--- src/rtl/mem_dump_tx.sv ---
// mem_dump_tx: streams a window of 32-bit memory words as "%b\n" ASCII lines.
// Defining MEM_DUMP_CRLF_EN ends every line with CR LF instead of a bare LF.
module mem_dump_tx #(
  parameter int ADDR_W = 10
) (
  input  logic              clk1,
  input  logic              rst_n,
  input  logic              start,
  input  logic [ADDR_W-1:0] base_addr,
  input  logic [ADDR_W:0]   word_count,
  output logic              busy,
  output logic              done,
  output logic              mem_rd,
  output logic [ADDR_W-1:0] mem_addr,
  input  logic [31:0]       mem_rdata,
  output logic [7:0]        tx_data,
  output logic              tx_valid,
  input  logic              tx_ready,
  output logic              tx_last
);

  typedef enum logic [2:0] {
    S_IDLE  = 3'd0,
    S_FETCH = 3'd1,
    S_LOAD  = 3'd2,
    S_BITS  = 3'd3,
`ifdef MEM_DUMP_CRLF_EN
    S_CR    = 3'd4,
`endif
    S_LF    = 3'd5,
    S_DONE  = 3'd6
  } state_e;

  localparam logic [ADDR_W:0]   CNT_ZERO = {(ADDR_W+1){1'b0}};
  localparam logic [ADDR_W:0]   CNT_ONE  = {{ADDR_W{1'b0}}, 1'b1};
  localparam logic [ADDR_W-1:0] ADDR_ONE = {{(ADDR_W-1){1'b0}}, 1'b1};

  function automatic logic [7:0] bit_char(input logic b);
    return b ? 8'h31 : 8'h30;
  endfunction

  state_e            state_q, state_d;
  logic [ADDR_W-1:0] addr_q, addr_d;
  logic [ADDR_W:0]   remain_q, remain_d;
  logic [31:0]       shreg_q, shreg_d;
  logic [4:0]        bitcnt_q, bitcnt_d;
  logic              xfer_s;

  logic              busy_q, busy_d;
  logic              done_q, done_d;
  logic              mem_rd_q, mem_rd_d;
  logic [ADDR_W-1:0] mem_addr_q, mem_addr_d;
  logic [7:0]        tx_data_q, tx_data_d;
  logic              tx_valid_q, tx_valid_d;
  logic              tx_last_q, tx_last_d;

  assign xfer_s = tx_valid_q & tx_ready;

  // State register
  always_ff @(posedge clk1) begin
    if (!rst_n) begin
      state_q <= S_IDLE;
    end else begin
      state_q <= state_d;
    end
  end

  // Next-state logic
  always_comb begin
    state_d = state_q;
    case (state_q)
      S_IDLE: begin
        if (start) begin
          if (word_count == CNT_ZERO) state_d = S_DONE;
          else                        state_d = S_FETCH;
        end else begin
          state_d = S_IDLE;
        end
      end
      S_FETCH: state_d = S_LOAD;
      S_LOAD:  state_d = S_BITS;
      S_BITS: begin
        if (xfer_s && bitcnt_q == 5'd0) begin
`ifdef MEM_DUMP_CRLF_EN
          state_d = S_CR;
`else
          state_d = S_LF;
`endif
        end else begin
          state_d = S_BITS;
        end
      end
`ifdef MEM_DUMP_CRLF_EN
      S_CR: begin
        if (xfer_s) state_d = S_LF;
        else        state_d = S_CR;
      end
`endif
      S_LF: begin
        if (xfer_s) begin
          if (remain_q == CNT_ONE) state_d = S_DONE;
          else                     state_d = S_FETCH;
        end else begin
          state_d = S_LF;
        end
      end
      S_DONE:  state_d = S_IDLE;
      default: state_d = S_IDLE;
    endcase
  end

  // Datapath next values: window capture, word load, bit shifting, address walk
  always_comb begin
    addr_d   = addr_q;
    remain_d = remain_q;
    shreg_d  = shreg_q;
    bitcnt_d = bitcnt_q;
    case (state_q)
      S_IDLE: begin
        if (start && word_count != CNT_ZERO) begin
          addr_d   = base_addr;
          remain_d = word_count;
        end else begin
          addr_d   = addr_q;
        end
      end
      S_LOAD: begin
        shreg_d  = mem_rdata;
        bitcnt_d = 5'd31;
      end
      S_BITS: begin
        if (xfer_s) begin
          shreg_d  = {shreg_q[30:0], 1'b0};
          bitcnt_d = bitcnt_q - 5'd1;
        end else begin
          shreg_d  = shreg_q;
        end
      end
      S_LF: begin
        // Address wraps naturally at 2^ADDR_W.
        if (xfer_s) begin
          addr_d   = addr_q + ADDR_ONE;
          remain_d = remain_q - CNT_ONE;
        end else begin
          addr_d   = addr_q;
        end
      end
      default: shreg_d = shreg_q;
    endcase
  end

  // Datapath registers
  always_ff @(posedge clk1) begin
    if (!rst_n) begin
      addr_q   <= {ADDR_W{1'b0}};
      remain_q <= CNT_ZERO;
      shreg_q  <= 32'h0000_0000;
      bitcnt_q <= 5'd0;
    end else begin
      addr_q   <= addr_d;
      remain_q <= remain_d;
      shreg_q  <= shreg_d;
      bitcnt_q <= bitcnt_d;
    end
  end

  // Output decode from the upcoming state so every output leaves a flop
  always_comb begin
    busy_d     = 1'b0;
    done_d     = 1'b0;
    mem_rd_d   = 1'b0;
    mem_addr_d = addr_d;
    tx_valid_d = 1'b0;
    tx_data_d  = 8'h00;
    tx_last_d  = 1'b0;
    case (state_d)
      S_FETCH: begin
        busy_d   = 1'b1;
        mem_rd_d = 1'b1;
      end
      S_LOAD: busy_d = 1'b1;
      S_BITS: begin
        busy_d     = 1'b1;
        tx_valid_d = 1'b1;
        tx_data_d  = bit_char(shreg_d[31]);
      end
`ifdef MEM_DUMP_CRLF_EN
      S_CR: begin
        busy_d     = 1'b1;
        tx_valid_d = 1'b1;
        tx_data_d  = 8'h0D;
      end
`endif
      S_LF: begin
        busy_d     = 1'b1;
        tx_valid_d = 1'b1;
        tx_data_d  = 8'h0A;
        tx_last_d  = (remain_d == CNT_ONE);
      end
      S_DONE:  done_d = 1'b1;
      default: busy_d = 1'b0;
    endcase
  end

  // Output registers
  always_ff @(posedge clk1) begin
    if (!rst_n) begin
      busy_q     <= 1'b0;
      done_q     <= 1'b0;
      mem_rd_q   <= 1'b0;
      mem_addr_q <= {ADDR_W{1'b0}};
      tx_valid_q <= 1'b0;
      tx_data_q  <= 8'h00;
      tx_last_q  <= 1'b0;
    end else begin
      busy_q     <= busy_d;
      done_q     <= done_d;
      mem_rd_q   <= mem_rd_d;
      mem_addr_q <= mem_addr_d;
      tx_valid_q <= tx_valid_d;
      tx_data_q  <= tx_data_d;
      tx_last_q  <= tx_last_d;
    end
  end

  assign busy     = busy_q;
  assign done     = done_q;
  assign mem_rd   = mem_rd_q;
  assign mem_addr = mem_addr_q;
  assign tx_valid = tx_valid_q;
  assign tx_data  = tx_data_q;
  assign tx_last  = tx_last_q;

endmodule

--- config.mk ---
export PLATFORM = ihp-sg13g2
export DESIGN_NAME = mem_dump_tx
export DESIGN_NICKNAME = d
export VERILOG_FILES = /design/src/rtl/mem_dump_tx.sv
export SDC_FILE = /design/constraint.sdc
export NUM_CORES = 1
export LEC_CHECK = 0
export ABC_AREA = 1
export BUFFER_PORTS_ARGS = -buffer_cell sg13g2_buf_1
export CAP_MARGIN = 20
export CORE_MARGIN = 20
export CORE_UTILIZATION = 45
export DETAILED_ROUTE_END_ITERATION = 10
export PLACE_DENSITY = 0.73
export SLEW_MARGIN = 20
export SYNTH_ARGS = -nofsm -noshare
export SYNTH_HDL_FRONTEND = slang
export SYNTH_SLANG_ARGS = --single-unit
--- constraint.sdc ---
create_clock -name clk1 -period 1.2 [get_ports clk1]
set_input_delay 0.18 -clock clk1 [delete_from_list [all_inputs] [get_ports clk1]]
set_output_delay 0.18 -clock clk1 [all_outputs]
set_load 0.005 [all_outputs]
# ---- Word level (Yosys, flattened, before mapping)
# Cells that the tools add are included.
dict set report totals {
  output_inout_bits 23
  elab_cells 65
  in_bits 57
  ff_bits 74
}
dict set report classes {
  muxes 22
  n_bitwise 1
  n_reduce_logical 13
  add_sub_neg 3
  n_eq_ne 14
}
# operator count
set ops {}
lappend ops {{one-hot mux 32 bit (2 select lines)} 1}
lappend ops {{two-way mux 32 bit} 1}
lappend ops {{== test 11 x 1 -> 1 bit (second input constant)} 2}
lappend ops {{two-way mux 11 bit} 2}
lappend ops {{one-hot mux 11 bit (2 select lines)} 1}
lappend ops {{two-way mux 10 bit} 2}
lappend ops {{one-hot mux 10 bit (2 select lines)} 1}
lappend ops {{two-way mux 3 bit} 5}
lappend ops {{one-hot mux 3 bit (5 select lines)} 1}
lappend ops {{== test 3 x 2 -> 1 bit (second input constant)} 4}
lappend ops {{one-hot mux 6 bit (2 select lines)} 1}
lappend ops {{logical NOT 11 bit} 1}
lappend ops {{nonzero test 11 bit} 1}
lappend ops {{subtractor 11 x 1 -> 11 bit (second input constant)} 1}
lappend ops {{adder 10 x 1 -> 10 bit (second input constant)} 1}
lappend ops {{one-hot mux 5 bit (2 select lines)} 1}
lappend ops {{== test 3 bit (second input constant)} 3}
lappend ops {{== test 3 x 1 -> 1 bit (second input constant)} 2}
lappend ops {{!= test 2 bit (second input constant)} 3}
lappend ops {{logical NOT 5 bit} 1}
lappend ops {{two-way mux 1 bit} 5}
lappend ops {{two-way mux 5 bit} 1}
lappend ops {{subtractor 5 x 1 -> 5 bit (second input constant)} 1}
lappend ops {{AND reduction 2 bit} 2}
lappend ops {{7 further kinds} 9}

# ---- Longest topological paths before layout
# Gate-level depths: netlist of run 1.
dict set report depth {
  ltp_word 7
  ltp_mapped 12
  ltp_nobuf 12
}

# ---- Least setup slack after synthesis of run 1
# No wires, ideal clock.
dict set report synth_timing {
  path_kind {register -> register}
  from {register state_q[0]}
  to {register tx_last_q, in the netlist tx_last}
  arrival_time_ns 1.014
  stages_incl_launch_ff 11
  t_required_ns 1.079
  path_slack_ns 0.065
  synth_period_minus_slack_ns 1.135
  setup_time_ns 0.121
  n_path_buf 0
  path_cell_list {dfrbpq_1 > inv_4 > nand2_1 > nor3_2 > nor2b_2 > nor2_1 > nor2_2 > nand2_1 > nor3_1 > nand2_1 > nor2b_1}
}
dict set report synth_between {
  elab_chain_cells 4
  elab_cells_between_ends 10
  cone_classes {eq/ne (6); mux (2); reduce/logical (2)}
}
# item line_no
set synth_lines {}
lappend synth_lines {{start, declared} 42} ;# state_e state_q, state_d;
lappend synth_lines {{start signal, assigned} 64} ;# state_q <= state_d;
lappend synth_lines {{== test 3 bit, or another cell as far along} {71, 118}}
lappend synth_lines {{one-hot mux 3 bit (5 select lines)} 71} ;# case (state_q)
lappend synth_lines {{== test 3 bit} 176} ;# case (state_d)
lappend synth_lines {{AND reduction 2 bit (no line)} -}
lappend synth_lines {{end signal, assigned} 222} ;# tx_last_q <= tx_last_d;
lappend synth_lines {{end, declared} 55} ;# logic tx_last_q, tx_last_d;
# Several ways; a longest one is shown, not always the timed one.
# A chain may end at the register's enable or synchronous reset.

# ---- Worst setup path after layout of run 1
dict set report layout_timing {
  from {register state_q[1]}
  to {register tx_last_q, in the netlist tx_last}
}
# Same word-level chain as after synthesis.

==> impl_metrics.tcl, run 1 <==
set metrics [dict create \
    outcome "complete, but fails checks" \
    failed_checks "max-fanout violations, negative setup slack" \
    drv_fanout 1 \
    ys_top_cells_by_count "nand2_1 (84), dfrbpq_1 (69), a21oi_1 (64)" \
    wl_metal3_mm 6.06 \
    skew_ps 5.45 \
    register_area_um2 3390 \
    fillers 719 \
    vias 3605 \
    antenna_left 0 \
    crit_buf_inv 2 \
    drive_gt1_share_pct 13.4 \
    maxSlewViolCount 0 \
    drc 0 \
    cp_slowest_stage_delay_ps 200 \
    r2r-end "tx_last$_SDFF_PN0_" \
    p_seq_share_pct 58.5 \
    crit_type "flop to flop" \
    routedWlPerCell_um 20.2 \
    grt_pass1_wl_mm 21.8 \
    fin_crit_ps 1280 \
    drtIter0Drc 193 \
    max_cap_viol_count 0 \
    p_switching_mw 1.17 \
    cp.depth 11 \
    tns_ps -177 \
    clk_pin_slew_ps 30 \
    metal2Wirelength_mm 7.22 \
    drt-total-wl_mm 13.9 \
    synth_seq_area_share_pct 52.6 \
    ys_ff_latch 69 \
    finalNonFillerCells 687 \
    pre_cts_slack_ps -98.1 \
    ys_warn_count 1 \
    multiInputGateArea_um2 2790 \
    reg2reg_slack_ps -80 \
    worstSkewPairLatency_ps 340 \
    cts_inserted_buffers 17 \
    hold_path.class "input port to flop" \
    dp_cells 648 \
    crit_family "simple AND/OR/NAND/NOR gates" \
    metal4WireLength_um 584 \
    yosysMostFrequentCell "nand2_1" \
    area_growth_pct 36.2 \
    final_nets 735 \
    whs_ps 37.0 \
    row_count 30 \
    dieArea_um2 25500 \
    cts_buffer_depth 2 \
    crit_fanout 8 \
    swShare_pct 19.8 \
    end_kind "flop" \
    synth_cell_types 28 \
    ctsHoldBuffers 0 \
    yosysTopAreaCell "dfrbpq_1" \
    hp-start "mem_rdata[0]" \
    syn_area_um2 6430 \
    final-hold-violation-count 0 \
    worstMarginPinSlew_ps 263 \
    portBuffers 76 \
    clkPwrFrac_pct 28.3 \
    clockRootBuffer "buf_4" \
    start_kind "flop" \
    postPlaceCellArea_um2 8040 \
    start_util_pct 47.6 \
    synth_top_area_share_pct 52.6 \
    intPower_mw 4.74 \
    cts_sinks 69 \
    p_per_area_nw_per_um2 674 \
    vdd_drop_max_mv 6.23 \
    finalCritPeriodShare_pct 107 \
    grt-ovfl-total 0 \
    fin_area_um2 8760 \
    setup.worst_path.end "tx_last$_SDFF_PN0_" \
    power_frac_comb_pct 13.1 \
    grt_antenna_before_repair 0 \
    antenna_cells 0 \
    dr.pass1.iters 4 \
    synth_cells 428 \
    fmax_mhz 780 \
    reg2regPathDepth 11 \
    htree_levels 4 \
    synthFlopType "dfrbpq_1" \
    setup_slack_ps -81.4 \
    critPathLaunch "state_q[1]$_SDFF_PN0_" \
    taps 0 \
    synth_area_leaders "dfrbpq_1 (53%), nand2_1 (9.5%), a21oi_1 (9.0%)" \
    die_h_um 160 \
    rsz0062_at_grt "true" \
    grt_pass1_vias 3616 \
    syn-mean-instance-area_um2 15.0 \
    grt_max_degree 17 \
    worst_ep_required_time_ps 1420 \
    slowest_stage "dfrbpq_2" \
    pin_count 80 \
    p_leak_nw 336 \
    die_w_um 160 \
    grt.total_usage_pct 7.41 \
    crit_chain "inv_4 -> nand3_1 -> buf_2 -> nor2_2 -> nand3_1 -> nor2_2 -> nor2b_1 -> nand2_2 -> nand2_2 -> nor3_2 -> nor2b_1" \
    gp_congestion 0.538 \
    cts_tree "built" \
    coreArea_um2 13500 \
    vias_per_cell 5.25 \
    setup_viol_count_final 4 \
    crit_arrival_ps 1500 \
    reg2reg_from "state_q[1]$_SDFF_PN0_" \
    maxSlewHeadroom_pct 89.5 \
    dp.final_hpwl_mm 10.9 \
]
[metrics by stage]
| stage | util, % | power, mW |
|---|---|---|
| 4_1_cts | 63.3 | 5.88 |
| 5_1_grt | 64.9 | 6.16 |
| 2_1_floorplan | - | 3.89 |
| 3_5_place_dp | 59.6 | 4.18 |
| 3_3_place_gp | 59.6 | 4.15 |
| 6_report | 64.9 | 5.91 |
[worst register-to-register path, stage by stage (launching register included)]
cell,delay [ps]
dfrbpq_2,200
inv_4,30
nand3_1,80
buf_2,100
nor2_2,130
nand3_1,180
nor2_2,100
nor2b_1,60
nand2_2,40
nand2_2,50
nor3_2,80
nor2b_1,100
[logic make-up after synthesis]
group,share of synthesized area [%]
DFF,52.6
other,0.226
AOI/OAI and AO/OA,18.2
and+or+nand+nor,23.4
buffers and inverters,5.61
[power groups by stage]
stage,registers [mW],logic [mW],clock network [mW]
after floorplan,3.46,0.424,0
after global placement,3.47,0.680,0
after detailed placement,3.48,0.700,0
after CTS,3.45,0.717,1.72
after global routing,3.47,0.873,1.81
final,3.46,0.776,1.67
[routing by layer]
metal	up-vias	share of wire (%)	track usage [%]
Metal3	109	44	11.8
Metal2	1543	52	18.6
Metal5	-	0.14	0
Metal1	1948	-	-
Metal4	5	4.2	0.0355
[how the worst min path moves through the flow]
stage                                     to  slack [ps]  cells after the start
floorplan           mem_addr[8]$_SDFFE_PN0P_         280                      2
global placement     shreg_q[8]$_SDFFE_PN0P_         290                      2
detailed placement  shreg_q[23]$_SDFFE_PN0P_         300                      2
CTS                  shreg_q[0]$_SDFFE_PN0P_          20                      3
global route         shreg_q[0]$_SDFFE_PN0P_           5                      3
finish               shreg_q[0]$_SDFFE_PN0P_          40                      3
[sequential cells by signal, indices dropped and copies added, names as in the netlist]
signal	flops
busy	1
bitcnt_q	5
remain_q	11
state_q	3
mem_rd	1
shreg_q	32
done	1
mem_addr	10
tx_data	3
tx_valid	1
tx_last	1
[area by class of cell]
type,instances,share of cell area [%]
clock inverter,11,0.684
sequential,69,38.7
inverter,29,2.05
timing repair buffer,186,16.3
multi-input combinational,303,31.8
clock buffer,17,4.47
tie,72,5.97
[what timing repair did]
action | CTS | global route
resized for setup | 10 | 43
gates cloned | 0 | 0
setup endpoints to repair | 38 | 59
setup buffers | 4 | 8
pin swaps | 4 | 11
[placed cells by master, fill, tap and decap left out, types with 7 or more instances in the layout]
master    instances
nor2b_1          10
nor2_1           28
inv_1            32
buf_1           163
o21ai_1          17
nand2_2          13
nand2b_1          7
buf_8            18
buf_2            19
nor2_2           11
a22oi_1          32
nand2_1          76
nand3_1          19
a21oi_1          58
tiehi            69
dfrbpq_1         64
(Power assumes the default switching activity.)
==> run 2: changes to the inputs <==
--- a/config.mk
+++ b/config.mk
@@ -6,12 +6,12 @@
 export NUM_CORES = 1
 export LEC_CHECK = 0
 export ABC_AREA = 1
-export BUFFER_PORTS_ARGS = -buffer_cell sg13g2_buf_1
 export CAP_MARGIN = 20
 export CORE_MARGIN = 20
 export CORE_UTILIZATION = 45
 export DETAILED_ROUTE_END_ITERATION = 10
-export PLACE_DENSITY = 0.73
+export DONT_BUFFER_PORTS = 1
+export PLACE_DENSITY = 0.66
 export SLEW_MARGIN = 20
 export SYNTH_ARGS = -nofsm -noshare
 export SYNTH_HDL_FRONTEND = slang
==> impl_metrics.tcl, run 2 (synthesis gave the netlist of run 1 again) <==
set metrics [dict create \
    antenna_cells 0 \
    tns_ps -24.9 \
    dieArea_um2 25500 \
    worstMarginPinSlew_ps 261 \
    setup_slack_ps -24.9 \
    rsz0062_at_grt "true" \
    skew_ps 4.20 \
    failed_checks "max-fanout violations, negative setup slack" \
    grt_pass1_vias 3417 \
    final_nets 669 \
    coreArea_um2 13500 \
    cts_buffer_depth 2 \
    fin_crit_ps 1220 \
    cts_tree "built" \
    worstSkewPairLatency_ps 330 \
    grt_antenna_before_repair 0 \
    p_leak_nw 354 \
    multiInputGateArea_um2 2800 \
    crit_chain "inv_2 -> nand3_1 -> nor2_2 -> buf_2 -> nand3_1 -> nand3_1 -> nand3_1 -> nor3_2 -> nand2_1 -> nor2b_1" \
    grt_max_degree 17 \
    whs_ps 13.4 \
    max_cap_viol_count 0 \
    setup_viol_count_final 1 \
    start_util_pct 47.6 \
    taps 0 \
    die_w_um 160 \
    area_growth_pct 32.9 \
    final-hold-violation-count 0 \
    p_per_area_nw_per_um2 697 \
    outcome "complete, but fails checks" \
    grt_use_metal2_pct 19.3 \
    final_common_cell "buf_1" \
    grt_use_metal3_pct 11.1 \
    row_count 30 \
    dp.final_hpwl_mm 10.6 \
    fmax_mhz 816 \
    drc 0 \
    htree_levels 4 \
    routedWlPerCell_um 22.4 \
    vias_per_cell 5.52 \
    cp_common_cell "nand3_1" \
    clockRootBuffer "buf_4" \
    maxSlewViolCount 0 \
    cp_slowest_stage_delay_ps 180 \
    dp_cells 558 \
    cts_inserted_buffers 17 \
    top_register "shreg_q" \
    drive_gt1_share_pct 16.1 \
    grt-ovfl-total 0 \
    clk_pin_slew_ps 30 \
    layout_common_cells "buf_1 (71), tiehi (69), nand2_1 (68), dfrbpq_1 (68), a21oi_1 (61)" \
    fillers 720 \
    drv_fanout 1 \
    crit_type "flop to flop" \
    power.total_mw 5.95 \
    vdd_drop_max_mv 9.88 \
    finalNonFillerCells 621 \
    pre_cts_slack_ps -51.1 \
    register_area_um2 3380 \
    die_h_um 160 \
    crit_fanout 6 \
    crit_arrival_ps 1440 \
    gp_congestion 0.534 \
    portBuffers 0 \
    drtIter0Drc 173 \
    grt.total_usage_pct 7.38 \
    grt_use_metal4_pct 0.0177 \
    busiest_layer "Metal2" \
    crit_buf_inv 2 \
    vias 3429 \
    pin_count 80 \
    maxSlewHeadroom_pct 89.6 \
    drt-total-wl_mm 13.9 \
    grt_pass1_wl_mm 21.6 \
    antenna_left 0 \
    worst_ep_required_time_ps 1410 \
    dr.pass1.iters 4 \
    end_kind "flop" \
    start_kind "flop" \
    slowest_stage "dfrbpq_1" \
    cts_sinks 69 \
    finalCritPeriodShare_pct 102 \
    hold_path.class "input port to flop" \
    crit_family "simple AND/OR/NAND/NOR gates" \
    largest_reg_flops 32 \
]
==> run 2: cell count changes in the layout (fill, tap and decap cells not counted), moves of 2 or more <==
cell	previous run	this run
nand2_2	13	21
dfrbpq_1	64	68
buf_8	18	22
a21oi_2	6	3
a21oi_1	58	61
dfrbpq_2	5	1
buf_4	3	5
nand2_1	76	68
buf_1	163	71
dlygate4sd3_1	0	19
==> run 2: power breakdown <==
part	internal [mW]	switching (mW)	total (mW)
Clock	1.03	0.676	1.71
Sequential	3.38	0.0798	3.46
Combinational	0.352	0.438	0.790
Total	4.76	1.19	5.95
==> run 2: stage by stage <==
| stage | area [um2] | utilization (%) |
|---|---|---|
| 6_report | 8550 | 63.3 |
| 5_1_grt | 8550 | 63.3 |
| 4_1_cts | 8200 | 60.7 |
| 3_5_place_dp | 7410 | 54.9 |
| 3_3_place_gp | 7410 | 54.9 |
| 2_1_floorplan | 6940 | - |
==> run 2: worst paths after layout <==
path,slack [ps],depth (start not counted),from,end
worst max-delay path,-20,10,state_q[1]$_SDFF_PN0_,tx_last$_SDFF_PN0_
worst min-delay path,10,2,mem_rdata[15],shreg_q[15]$_SDFFE_PN0P_
worst max register to register,-20,10,state_q[1]$_SDFF_PN0_,tx_last$_SDFF_PN0_
worst min register to register,310,2,shreg_q[12]$_SDFFE_PN0P_,shreg_q[12]$_SDFFE_PN0P_
==> run 2: routing by layer <==
layer	part of all wire (%)	vias up	routed length (um)
Metal3	42	102	5870
Metal5	0	-	0
Metal1	-	1805	-
Metal4	3.7	0	521
Metal2	54	1522	7510
==> run 2: layout make-up <==
cell class / instances / area share (%)
repair buffers: 120 / 14.1
clock buffers: 17 / 4.59
flip-flops and latches: 69 / 39.6
multi-input cells: 303 / 32.8
tie cells: 72 / 6.11
clock inverters: 11 / 0.701
inverters: 29 / 2.14
==> run 2: what timing repair did <==
item,4_1_cts,5_1_grt
gates resized for setup,17,46
setup endpoints to repair,37,52
pin swaps,5,17
gates cloned,0,0
hold buffers,12,7
setup buffers,9,9
hold endpoints to repair,18,7
==> run 3: changes to the inputs <==
--- a/config.mk
+++ b/config.mk
@@ -7,11 +7,15 @@
 export LEC_CHECK = 0
 export ABC_AREA = 1
 export CAP_MARGIN = 20
+export CELL_PAD_IN_SITES_DETAIL_PLACEMENT = 2
+export CELL_PAD_IN_SITES_GLOBAL_PLACEMENT = 2
 export CORE_MARGIN = 20
-export CORE_UTILIZATION = 45
+export CORE_UTILIZATION = 35
+export CTS_CLUSTER_SIZE = 4
 export DETAILED_ROUTE_END_ITERATION = 10
 export DONT_BUFFER_PORTS = 1
-export PLACE_DENSITY = 0.66
+export PLACE_DENSITY = 0.78
+export SKIP_LAST_GASP = 1
 export SLEW_MARGIN = 20
 export SYNTH_ARGS = -nofsm -noshare
 export SYNTH_HDL_FRONTEND = slang
==> impl_metrics.tcl, run 3 (synthesis gave the netlist of run 1 again) <==
set metrics [dict create \
    max_cap_viol_count 0 \
    vdd_drop_max_mv 45.3 \
    maxSlewViolCount 0 \
    routedWlPerCell_um 29.5 \
    end_kind "flop" \
    dr.pass1.iters 4 \
    cp_common_cell "nand3_1" \
    cp_slowest_stage_delay_ps 200 \
    rsz0062_at_grt "true" \
    dieArea_um2 30800 \
    drc 0 \
    reg2reg_slack_ps -230 \
    fin_area_um2 9010 \
    crit_type "flop to flop" \
    worstSkewPairLatency_ps 340 \
    drt-total-wl_mm 18.9 \
    fin_crit_ps 1430 \
    postPlaceCellArea_um2 7510 \
    finalCritPeriodShare_pct 119 \
    taps 0 \
    die_w_um 176 \
    htree_levels 4 \
    final_nets 687 \
    failed_checks "max-fanout violations, negative setup slack" \
    vias_per_cell 5.66 \
    clockRootBuffer "buf_4" \
    skew_ps 5.67 \
    clk_pin_slew_ps 40 \
    maxSlewHeadroom_pct 87.5 \
    pin_count 80 \
    area_growth_pct 40.1 \
    largest_reg_flops 32 \
    final_common_cell "buf_1" \
    fmax_mhz 698 \
    p_leak_nw 598 \
    start_util_pct 35.9 \
    setup_slack_ps -234 \
    start_kind "flop" \
    crit_fanout 8 \
    dp.final_hpwl_mm 12.7 \
    portBuffers 0 \
    grt_pass1_vias 3813 \
    pre_cts_slack_ps -143 \
    grt-ovfl-total 0 \
    slowest_stage "dfrbpq_2" \
    r2r-end "tx_last$_SDFF_PN0_" \
    die_h_um 176 \
    intPower_mw 4.85 \
    cts_buffer_depth 2 \
    reg2reg_from "state_q[1]$_SDFF_PN0_" \
    setup.worst_path.end "tx_last$_SDFF_PN0_" \
    drv_fanout 1 \
    drtIter0Drc 138 \
    layout_common_cells "buf_1 (71), nand2_1 (70), tiehi (69)" \
    gp_congestion 0.505 \
    clkPwrFrac_pct 28.5 \
    crit_chain "inv_4 -> nand3_1 -> nor2_2 -> buf_8 -> nand3_1 -> buf_1 -> nand3_1 -> nand2_1 -> nor3_2 -> nor2b_1" \
    crit_arrival_ps 1640 \
    final-hold-violation-count 0 \
    hold_path.class "input port to flop" \
    critPathLaunch "state_q[1]$_SDFF_PN0_" \
    grt.total_usage_pct 7.66 \
    grt_pass1_wl_mm 26.8 \
    p_per_area_nw_per_um2 688 \
    outcome "complete, but fails checks" \
    cts_tree "built" \
    power_frac_comb_pct 15.6 \
    reg2regPathDepth 10 \
    worst_ep_required_time_ps 1410 \
    drive_gt1_share_pct 22.4 \
    swShare_pct 21.7 \
    p_switching_mw 1.34 \
    grt_antenna_before_repair 0 \
    coreArea_um2 17900 \
    p_seq_share_pct 55.9 \
    worstMarginPinSlew_ps 313 \
    cts_inserted_buffers 17 \
    top_register "shreg_q" \
    antenna_cells 0 \
    antenna_left 0 \
    row_count 35 \
    grt_max_degree 17 \
    setup_viol_count_final 21 \
    vias 3617 \
    cts_sinks 69 \
]
-- run 3: changes by cell type in the layout (fill, tap and decap cells not counted), sizes merged --
cell	change
buf	+22
dlygate4sd3	-4
-- run 3: how the worst min path moves through the flow --
stage / from / to / slack, ps / cells past startpoint
final: mem_rdata[18] / shreg_q[18]$_SDFFE_PN0P_ / 9 / 2
after global routing: mem_rdata[6] / shreg_q[6]$_SDFFE_PN0P_ / -2 / 2
after floorplan: mem_addr[8]$_SDFFE_PN0P_ / mem_addr[8]$_SDFFE_PN0P_ / 280 / 2
after global placement: rst_n / mem_addr[8]$_SDFFE_PN0P_ / 280 / 2
after CTS: mem_rdata[18] / shreg_q[18]$_SDFFE_PN0P_ / 0.1 / 2
after detailed placement: rst_n / remain_q[8]$_SDFF_PN0_ / 280 / 1
-- run 3: metal layers --
layer	global-route usage, %	wire [um]	up-vias	share of wire [%]
Metal5	0	0	-	0
Metal4	0.132	288	0	1.5
Metal3	10.9	7350	45	39
Metal2	20.9	11200	1726	59
Metal1	-	-	1846	-
-- run 3: timing repair --
| item | CTS | global route |
|---|---|---|
| setup endpoints to repair | 52 | 65 |
| gates resized for setup | 37 | 78 |
| hold endpoints to repair | 14 | 6 |
| setup buffers | 15 | 21 |
| pin swaps | 12 | 34 |
| hold buffers | 9 | 6 |
-- run 3: metrics by stage --
stage | TNS (ps) | total power [mW] | hold WS (ps) | instances | util [%]
after floorplan | 0 | 3.89 | 283 | 498 | -
after global routing | -3510 | 6.44 | -2.05 | 639 | 50.3
after CTS | -365 | 6.02 | 0.121 | 615 | 46.8
after global placement | -88.6 | 4.13 | 278 | 564 | 41.9
final | -1670 | 6.20 | 8.72 | 639 | 50.3
after detailed placement | -753 | 4.17 | 281 | 564 | 41.9
-- run 3: area by class of cell --
class	count	area, um2
clock buffer	17	392
clock inverter	11	59.9
fill	1156	8900
inverter	29	205
multi-input combinational	303	2890
sequential	69	3380
tie	72	523
timing repair buffer	138	1560
-- run 3: power by group through the flow --
stage                     registers [mW]  clock network (mW)  logic (mW)
after floorplan                     3.46                   0       0.424
after global placement              3.48                   0       0.645
after detailed placement            3.49                   0       0.678
after CTS                           3.46                1.78       0.782
after global routing                3.48                1.90        1.06
final                               3.47                1.76       0.969
-- run 3: critical path, delay by kind of cell (launching register included) --
family	cells	cell delay [ps]
and+or+nand+nor	7	840
buffers and inverters	3	260
DFF	1	200
